File: config.mk
export PLATFORM = asap7
export DESIGN_NAME = register_file_flat
export DESIGN_NICKNAME = d
export VERILOG_FILES = /design/src/rtl/register_file_if.sv /design/src/rtl/register_file.sv /design/src/flat_wrapper.sv
export SDC_FILE = /design/constraint.sdc
export NUM_CORES = 2
export LEC_CHECK = 0
export ABC_AREA = 1
export BUFFER_PORTS_ARGS = -buffer_cell BUFx4_ASAP7_75t_R
export CAP_MARGIN = 20
export CORE_ASPECT_RATIO = 0.7
export CORE_MARGIN = 0.5
export CORE_UTILIZATION = 30
export CORNER = TC
export CTS_CLUSTER_DIAMETER = 8
export CTS_CLUSTER_SIZE = 8
export DETAILED_ROUTE_END_ITERATION = 10
export PLACE_DENSITY = 0.56
export SLEW_MARGIN = 20
export SYNTH_ARGS = -nofsm -noshare
export SYNTH_HDL_FRONTEND = slang
export SYNTH_SLANG_ARGS = --single-unit
File: constraint.sdc
# times in ps, capacitances in fF
create_clock -name clk_in -period 4370 [get_ports clk_in]
set_clock_uncertainty 20 [all_clocks]
set_input_delay 218.5 -clock clk_in [delete_from_list [all_inputs] [get_ports clk_in]]
set_output_delay 218.5 -clock clk_in [all_outputs]
set_load 1 [all_outputs]
File: src/rtl/register_file_if.sv
// Decoder/ROB-facing bundle of the architectural register file.
// Master = decoder + ROB side, slave = register file.
interface register_file_if #(
    parameter int ROB_SIZE_BIT = 4
);
    logic                    rdy_in;
    logic                    clear;

    logic [4:0]              set_reg_id;
    logic [31:0]             set_val;
    logic [ROB_SIZE_BIT-1:0] set_reg_on_rob_id;

    logic [4:0]              set_dep_reg_id;
    logic [ROB_SIZE_BIT-1:0] set_dep_rob_id;

    logic [4:0]              get_reg_id1;
    logic [4:0]              get_reg_id2;

    logic [31:0]             val1;
    logic                    has_dep1;
    logic [ROB_SIZE_BIT-1:0] dep1;
    logic [31:0]             val2;
    logic                    has_dep2;
    logic [ROB_SIZE_BIT-1:0] dep2;

    logic [ROB_SIZE_BIT-1:0] get_rob_id1;
    logic                    rob_value1_ready;
    logic [31:0]             rob_value1;
    logic [ROB_SIZE_BIT-1:0] get_rob_id2;
    logic                    rob_value2_ready;
    logic [31:0]             rob_value2;

    logic [5:0]              pending_cnt;

    modport master (
        output rdy_in, clear,
        output set_reg_id, set_val, set_reg_on_rob_id,
        output set_dep_reg_id, set_dep_rob_id,
        output get_reg_id1, get_reg_id2,
        output rob_value1_ready, rob_value1,
        output rob_value2_ready, rob_value2,
        input  val1, has_dep1, dep1,
        input  val2, has_dep2, dep2,
        input  get_rob_id1, get_rob_id2,
        input  pending_cnt
    );

    modport slave (
        input  rdy_in, clear,
        input  set_reg_id, set_val, set_reg_on_rob_id,
        input  set_dep_reg_id, set_dep_rob_id,
        input  get_reg_id1, get_reg_id2,
        input  rob_value1_ready, rob_value1,
        input  rob_value2_ready, rob_value2,
        output val1, has_dep1, dep1,
        output val2, has_dep2, dep2,
        output get_rob_id1, get_rob_id2,
        output pending_cnt
    );
endinterface

File: src/rtl/register_file.sv
// Architectural register file x0..x31 with per-register ROB rename tags.
// Optional REGFILE_ROB_BYPASS_EN: resolve tagged lookups from ROB values.
module register_file #(
    parameter int ROB_SIZE_BIT = 4
) (
    input logic             clk_in,
    input logic             rst_in,
    register_file_if.slave  rf
);

    typedef logic [ROB_SIZE_BIT-1:0] rob_id_t;

    logic [31:0][31:0] value_q, value_d;
    logic [31:0]       busy_q,  busy_d;
    rob_id_t [31:0]    tag_q,   tag_d;
    logic [5:0]        pending_q, pending_d;

    logic commit_v;
    logic disp_v;
    logic commit_hit;
    logic disp_new;
    logic cnt_inc;
    logic cnt_dec;

    assign commit_v = (rf.set_reg_id != 5'd0);
    assign disp_v   = (rf.set_dep_reg_id != 5'd0);

    // Next-state: flush, commit writeback, dispatch rename, pending count
    always_comb begin
        value_d    = value_q;
        busy_d     = busy_q;
        tag_d      = tag_q;
        pending_d  = pending_q;
        commit_hit = 1'b0;
        disp_new   = 1'b0;
        cnt_inc    = 1'b0;
        cnt_dec    = 1'b0;
        if (rf.clear) begin
            busy_d    = '0;
            pending_d = '0;
        end else begin
            if (commit_v) begin
                value_d[rf.set_reg_id] = rf.set_val;
                if (busy_q[rf.set_reg_id] &&
                    tag_q[rf.set_reg_id] == rf.set_reg_on_rob_id) begin
                    busy_d[rf.set_reg_id] = 1'b0;
                    commit_hit = 1'b1;
                end
            end
            if (disp_v) begin
                busy_d[rf.set_dep_reg_id] = 1'b1;
                tag_d[rf.set_dep_reg_id]  = rf.set_dep_rob_id;
                disp_new = !busy_q[rf.set_dep_reg_id];
            end
            // A rename of the committing register keeps it busy
            cnt_inc = disp_new;
            cnt_dec = commit_hit &&
                      !(disp_v && rf.set_dep_reg_id == rf.set_reg_id);
            if (cnt_inc && !cnt_dec)
                pending_d = pending_q + 6'd1;
            else if (cnt_dec && !cnt_inc)
                pending_d = pending_q - 6'd1;
        end
    end

    // State registers; rdy_in low freezes everything
    always_ff @(posedge clk_in or posedge rst_in) begin
        if (rst_in) begin
            value_q   <= '0;
            busy_q    <= '0;
            tag_q     <= '0;
            pending_q <= '0;
        end else if (rf.rdy_in) begin
            value_q   <= value_d;
            busy_q    <= busy_d;
            tag_q     <= tag_d;
            pending_q <= pending_d;
        end
    end

    assign rf.pending_cnt = pending_q;
    assign rf.get_rob_id1 = tag_q[rf.get_reg_id1];
    assign rf.get_rob_id2 = tag_q[rf.get_reg_id2];

    // Operand 1 lookup against pre-edge state
    always_comb begin
        rf.val1     = '0;
        rf.has_dep1 = 1'b0;
        rf.dep1     = '0;
        if (rf.get_reg_id1 == 5'd0) begin
            rf.val1 = '0;
        end else if (!busy_q[rf.get_reg_id1]) begin
            rf.val1 = value_q[rf.get_reg_id1];
`ifdef REGFILE_ROB_BYPASS_EN
        end else if (rf.rob_value1_ready) begin
            rf.val1 = rf.rob_value1;
`endif
        end else begin
            rf.has_dep1 = 1'b1;
            rf.dep1     = tag_q[rf.get_reg_id1];
        end
    end

    // Operand 2 lookup against pre-edge state
    always_comb begin
        rf.val2     = '0;
        rf.has_dep2 = 1'b0;
        rf.dep2     = '0;
        if (rf.get_reg_id2 == 5'd0) begin
            rf.val2 = '0;
        end else if (!busy_q[rf.get_reg_id2]) begin
            rf.val2 = value_q[rf.get_reg_id2];
`ifdef REGFILE_ROB_BYPASS_EN
        end else if (rf.rob_value2_ready) begin
            rf.val2 = rf.rob_value2;
`endif
        end else begin
            rf.has_dep2 = 1'b1;
            rf.dep2     = tag_q[rf.get_reg_id2];
        end
    end

`ifndef REGFILE_ROB_BYPASS_EN
    // Tagged operands resolve later via RS/LSB broadcast
    logic unused_rob;
    assign unused_rob = ^{rf.rob_value1_ready, rf.rob_value1,
                          rf.rob_value2_ready, rf.rob_value2};
`endif

endmodule

File: src/flat_wrapper.sv
// flat-port wrapper written by rule: the top's interface ports become plain ports
module register_file_flat 
#(
    parameter int ROB_SIZE_BIT = 4
)
  (clk_in, rst_in, rf_rdy_in, rf_clear, rf_set_reg_id, rf_set_val, rf_set_reg_on_rob_id, rf_set_dep_reg_id, rf_set_dep_rob_id, rf_get_reg_id1, rf_get_reg_id2, rf_rob_value1_ready, rf_rob_value1, rf_rob_value2_ready, rf_rob_value2, rf_val1, rf_has_dep1, rf_dep1, rf_val2, rf_has_dep2, rf_dep2, rf_get_rob_id1, rf_get_rob_id2, rf_pending_cnt);
  register_file_if #(.ROB_SIZE_BIT(ROB_SIZE_BIT)) rf_i ();
  input logic clk_in;
  input logic rst_in;
  input wire logic [$bits(rf_i.rdy_in)-1:0] rf_rdy_in;
  input wire logic [$bits(rf_i.clear)-1:0] rf_clear;
  input wire logic [$bits(rf_i.set_reg_id)-1:0] rf_set_reg_id;
  input wire logic [$bits(rf_i.set_val)-1:0] rf_set_val;
  input wire logic [$bits(rf_i.set_reg_on_rob_id)-1:0] rf_set_reg_on_rob_id;
  input wire logic [$bits(rf_i.set_dep_reg_id)-1:0] rf_set_dep_reg_id;
  input wire logic [$bits(rf_i.set_dep_rob_id)-1:0] rf_set_dep_rob_id;
  input wire logic [$bits(rf_i.get_reg_id1)-1:0] rf_get_reg_id1;
  input wire logic [$bits(rf_i.get_reg_id2)-1:0] rf_get_reg_id2;
  input wire logic [$bits(rf_i.rob_value1_ready)-1:0] rf_rob_value1_ready;
  input wire logic [$bits(rf_i.rob_value1)-1:0] rf_rob_value1;
  input wire logic [$bits(rf_i.rob_value2_ready)-1:0] rf_rob_value2_ready;
  input wire logic [$bits(rf_i.rob_value2)-1:0] rf_rob_value2;
  output wire logic [$bits(rf_i.val1)-1:0] rf_val1;
  output wire logic [$bits(rf_i.has_dep1)-1:0] rf_has_dep1;
  output wire logic [$bits(rf_i.dep1)-1:0] rf_dep1;
  output wire logic [$bits(rf_i.val2)-1:0] rf_val2;
  output wire logic [$bits(rf_i.has_dep2)-1:0] rf_has_dep2;
  output wire logic [$bits(rf_i.dep2)-1:0] rf_dep2;
  output wire logic [$bits(rf_i.get_rob_id1)-1:0] rf_get_rob_id1;
  output wire logic [$bits(rf_i.get_rob_id2)-1:0] rf_get_rob_id2;
  output wire logic [$bits(rf_i.pending_cnt)-1:0] rf_pending_cnt;
  assign rf_i.rdy_in = rf_rdy_in;
  assign rf_i.clear = rf_clear;
  assign rf_i.set_reg_id = rf_set_reg_id;
  assign rf_i.set_val = rf_set_val;
  assign rf_i.set_reg_on_rob_id = rf_set_reg_on_rob_id;
  assign rf_i.set_dep_reg_id = rf_set_dep_reg_id;
  assign rf_i.set_dep_rob_id = rf_set_dep_rob_id;
  assign rf_i.get_reg_id1 = rf_get_reg_id1;
  assign rf_i.get_reg_id2 = rf_get_reg_id2;
  assign rf_i.rob_value1_ready = rf_rob_value1_ready;
  assign rf_i.rob_value1 = rf_rob_value1;
  assign rf_i.rob_value2_ready = rf_rob_value2_ready;
  assign rf_i.rob_value2 = rf_rob_value2;
  assign rf_val1 = rf_i.val1;
  assign rf_has_dep1 = rf_i.has_dep1;
  assign rf_dep1 = rf_i.dep1;
  assign rf_val2 = rf_i.val2;
  assign rf_has_dep2 = rf_i.has_dep2;
  assign rf_dep2 = rf_i.dep2;
  assign rf_get_rob_id1 = rf_i.get_rob_id1;
  assign rf_get_rob_id2 = rf_i.get_rob_id2;
  assign rf_pending_cnt = rf_i.pending_cnt;
  register_file #(.ROB_SIZE_BIT(ROB_SIZE_BIT)) u_core (.clk_in(clk_in), .rst_in(rst_in), .rf(rf_i));
endmodule
==> results.py <==
metrics = {
    "status": {
        "status": "finished with violations",
        "violations": "max-slew violations",
    },
    "placed_design": {
        "place_hpwl_um": 21730,
        "place.gp.congestion": 0.5839,
        "portBuffers": 151,
    },
    "power": {
        "ir_drop_mv": 0.4575,
        "power_leakage_nw": 905.4,
        "powerDensity_nw_per_um2": 937.6,
    },
    "worst_setup_path": {
        "path_class": "input port to output port",
        "worstPathMaxFanout": 42,
        "worstPathCellList": "BUFx8 > NOR2x1 > INVx4 > OA21x2 > OA211x2 > OR3x1 > AND4x1 > AO21x1 > OAI21x1 > BUFx3 > AOI211x1 > BUFx4",
        "end_kind": "output port",
        "slowest_stage": "NOR2x1",
        "crit_arrival_ps": 964,
        "slowest_delay_ps": 125,
        "critPathLaunchType": "input port",
        "crit_required_ps": 4132,
    },
    "routing": {
        "ant_nets": 0,
        "routedWlPerCell_um": 4.120,
        "drt_iter0_drc": 2385,
        "wl_m2_um": 13780,
        "route.m3.wl_um": 18040,
        "via_per_inst": 9.512,
        "wl_um": 39180,
        "remaining_drc_errors": 0,
        "m4WireLength_um": 6039,
        "vias": 90470,
        "firstDrtPassIters": 5,
    },
    "cells_and_area": {
        "area_growth_pct": 11.41,
        "antenna_cells": 0,
        "final_common_cell": "AO21x1",
        "mostFrequentLayoutCells": "AO21x1, OA21x2, DFFASRHQNx1, TIEHIx1, NAND2x1",
        "nNetsFinal": 9069,
        "layout-drive-gt1-share_pct": 23.78,
    },
    "clock_tree": {
        "clockBufferDepth": 4,
        "clock-sinks": 1154,
        "cts.repair.resized": 0,
        "cts_buffers": 174,
        "cts_tree": "done",
        "cts_setup_buffers": 0,
        "clk-insertion-delay-late_ps": 125,
        "cts.hold.buffers_added": 0,
        "h-tree-depth": 4,
        "clk_pin_slew_ps": 11,
        "cts_root_buf": "BUFx16f",
    },
    "floorplanning": {
        "num_rows": 185,
        "initial_utilization_pct": 30.14,
        "die_y_um": 51.15,
        "core_um2": 3577,
        "dieArea_um2": 3716,
        "dieWidth_um": 72.65,
        "top_level_ports": 218,
    },
    "global_route": {
        "grt_overflow": 0,
        "grt_pass1_vias": 74780,
        "gr-usage-all-layers_pct": 12.19,
        "grt_max_degree": 120,
        "grt_pass1_wl_um": 53390,
    },
    "flow_run": {
        "drv_cap": 0,
    },
    "synth": {
        "synth_area_leaders": "DFFASRHQNx1, OA21x2, AO21x1",
        "syn_avg_cell_area_um2": 0.1334,
        "yosysTopAreaCellShare_pct": 40.58,
        "synthCells": 8082,
        "yosys.area.top_type": "DFFASRHQNx1",
        "async_flop_share_pct": 100.0,
        "synth-seq-cells": 1154,
        "synth.distinct_cells": 39,
        "yosys_warnings": 1,
        "netlist_area_um2": 1078,
        "seq_area_frac_synth_pct": 40.58,
        "dominantRegCellSynth": "DFFASRHQNx1",
    },
    "timing": {
        "tightest_slew_ps": 356.2,
        "relSlewSlack_pct": -11.30,
        "finalMaxSlewViolations": 38,
        "finalHoldViolCount": 0,
        "fmax_ghz": 0.8313,
        "rsz0062_at_grt": "no",
        "finalSetupTns_ps": 0,
        "layout_min_cycle_time_ps": 1203,
        "finalSetupViolCount": 0,
        "holdWs_ps": 40.22,
        "fin_crit_sh_pct": 27.53,
    },
    "min_path": {
        "worstHoldPathType": "flip-flop to flip-flop",
    },
}
[per-layer routing]
layer  up-vias  share of wire [%]  global-route usage (%)
M4         882                 15                   4.659
M3        8813                 46                   23.68
M2       52200                 35                   28.83
M7           -              0.071                 0.05645
M5          30                3.1                   2.444
M6           8               0.19                  0.2122
M1       28530                  -                       -
[area by class of cell]
cell class / instances / area (um^2)
fill: 15980 / 2376
multi-input combinational: 5618 / 559.4
sequential: 1154 / 437.5
clock buffer: 184 / 75.50
tie: 1154 / 50.48
timing repair buffer: 303 / 36.67
inverter: 533 / 24.01
tap: 557 / 16.24
clock inverter: 8 / 1.181
[critical path: cells and delay by family]
| kind | cells | cell delay, ps |
|---|---|---|
| AO/OA/AOI/OAI | 5 | 225 |
| AND/OR/NAND/NOR | 3 | 173 |
| buffers and inverters | 4 | 239 |
[sequential cells by signal, indices dropped and copies added, names as in the netlist]
signal and flops:
u_core.value_q 992, u_core.tag_q 124, u_core.busy_q 32, u_core.rf.pending_cnt 6
[worst paths after layout]
kind	from	end	slack, ps	cells past startpoint
max	rf_get_reg_id1[0]	rf_val1[16]	3167	12
min	u_core.busy_q[0]	u_core.busy_q[0]	40	1
max reg2reg	u_core.tag_q[61]	u_core.rf.pending_cnt[4]	3838	17
min reg2reg	u_core.busy_q[0]	u_core.busy_q[0]	40	1
max in group asynchronous	rst_in	u_core.value_q[814]	3694	8
min in group asynchronous	rst_in	u_core.value_q[373]	105	2
[cells by family (layout without fill, tap and decap cells)]
family | count (synthesis) | after routing | share of synthesized area, %
flops | 1154 | 1154 | 40.58
compound gates | 3718 | 3718 | 36.17
other cells | 1 | 1154 | 0.004058
simple gates | 1887 | 1887 | 15.52
fa+ha+maj | 1 | 1 | 0.01894
xor+xnor | 12 | 12 | 0.1799
buf+inv | 1309 | 1028 | 7.520
[Yosys cell counts (7+ instances only)]
cell type	number
NAND3x1	12
OR3x1	127
NOR2x1	516
AND3x1	52
INVx2	7
OAI21x1	116
BUFx3	21
OA211x2	197
BUFx2	743
DFFASRHQNx1	1154
INVx1	525
AOI21x1	200
NAND2x1	1063
AOI22x1	61
OAI22x1	20
AO32x1	103
AO21x1	1337
AO221x1	117
AOI211x1	10
AND2x2	53
AOI221x1	70
AO22x1	150
OA21x2	1335
OR4x1	44
[through the flow]
stage / util (%) / instance area [um^2] / power (mW) / worst slack (ps) / std cells
floorplan: - / 1128 / 0.5660 / 886.0 / 9235
global placement: 31.28 / 1119 / 0.5828 / 3180 / 9306
detailed placement: 31.32 / 1120 / 0.5854 / 3187 / 9309
CTS: 33.46 / 1197 / 1.122 / 3189 / 9501
global route: 33.58 / 1201 / 1.151 / 3156 / 9511
finish: 33.58 / 1201 / 1.126 / 3167 / 9511
[where the power goes]
group          switching (mW)  internal (mW)  total [mW]
Sequential             0.0386          0.322       0.360
Combinational           0.118          0.108       0.227
Clock                   0.148          0.391       0.539
Note: power is estimated with default switching activity, not from simulation.
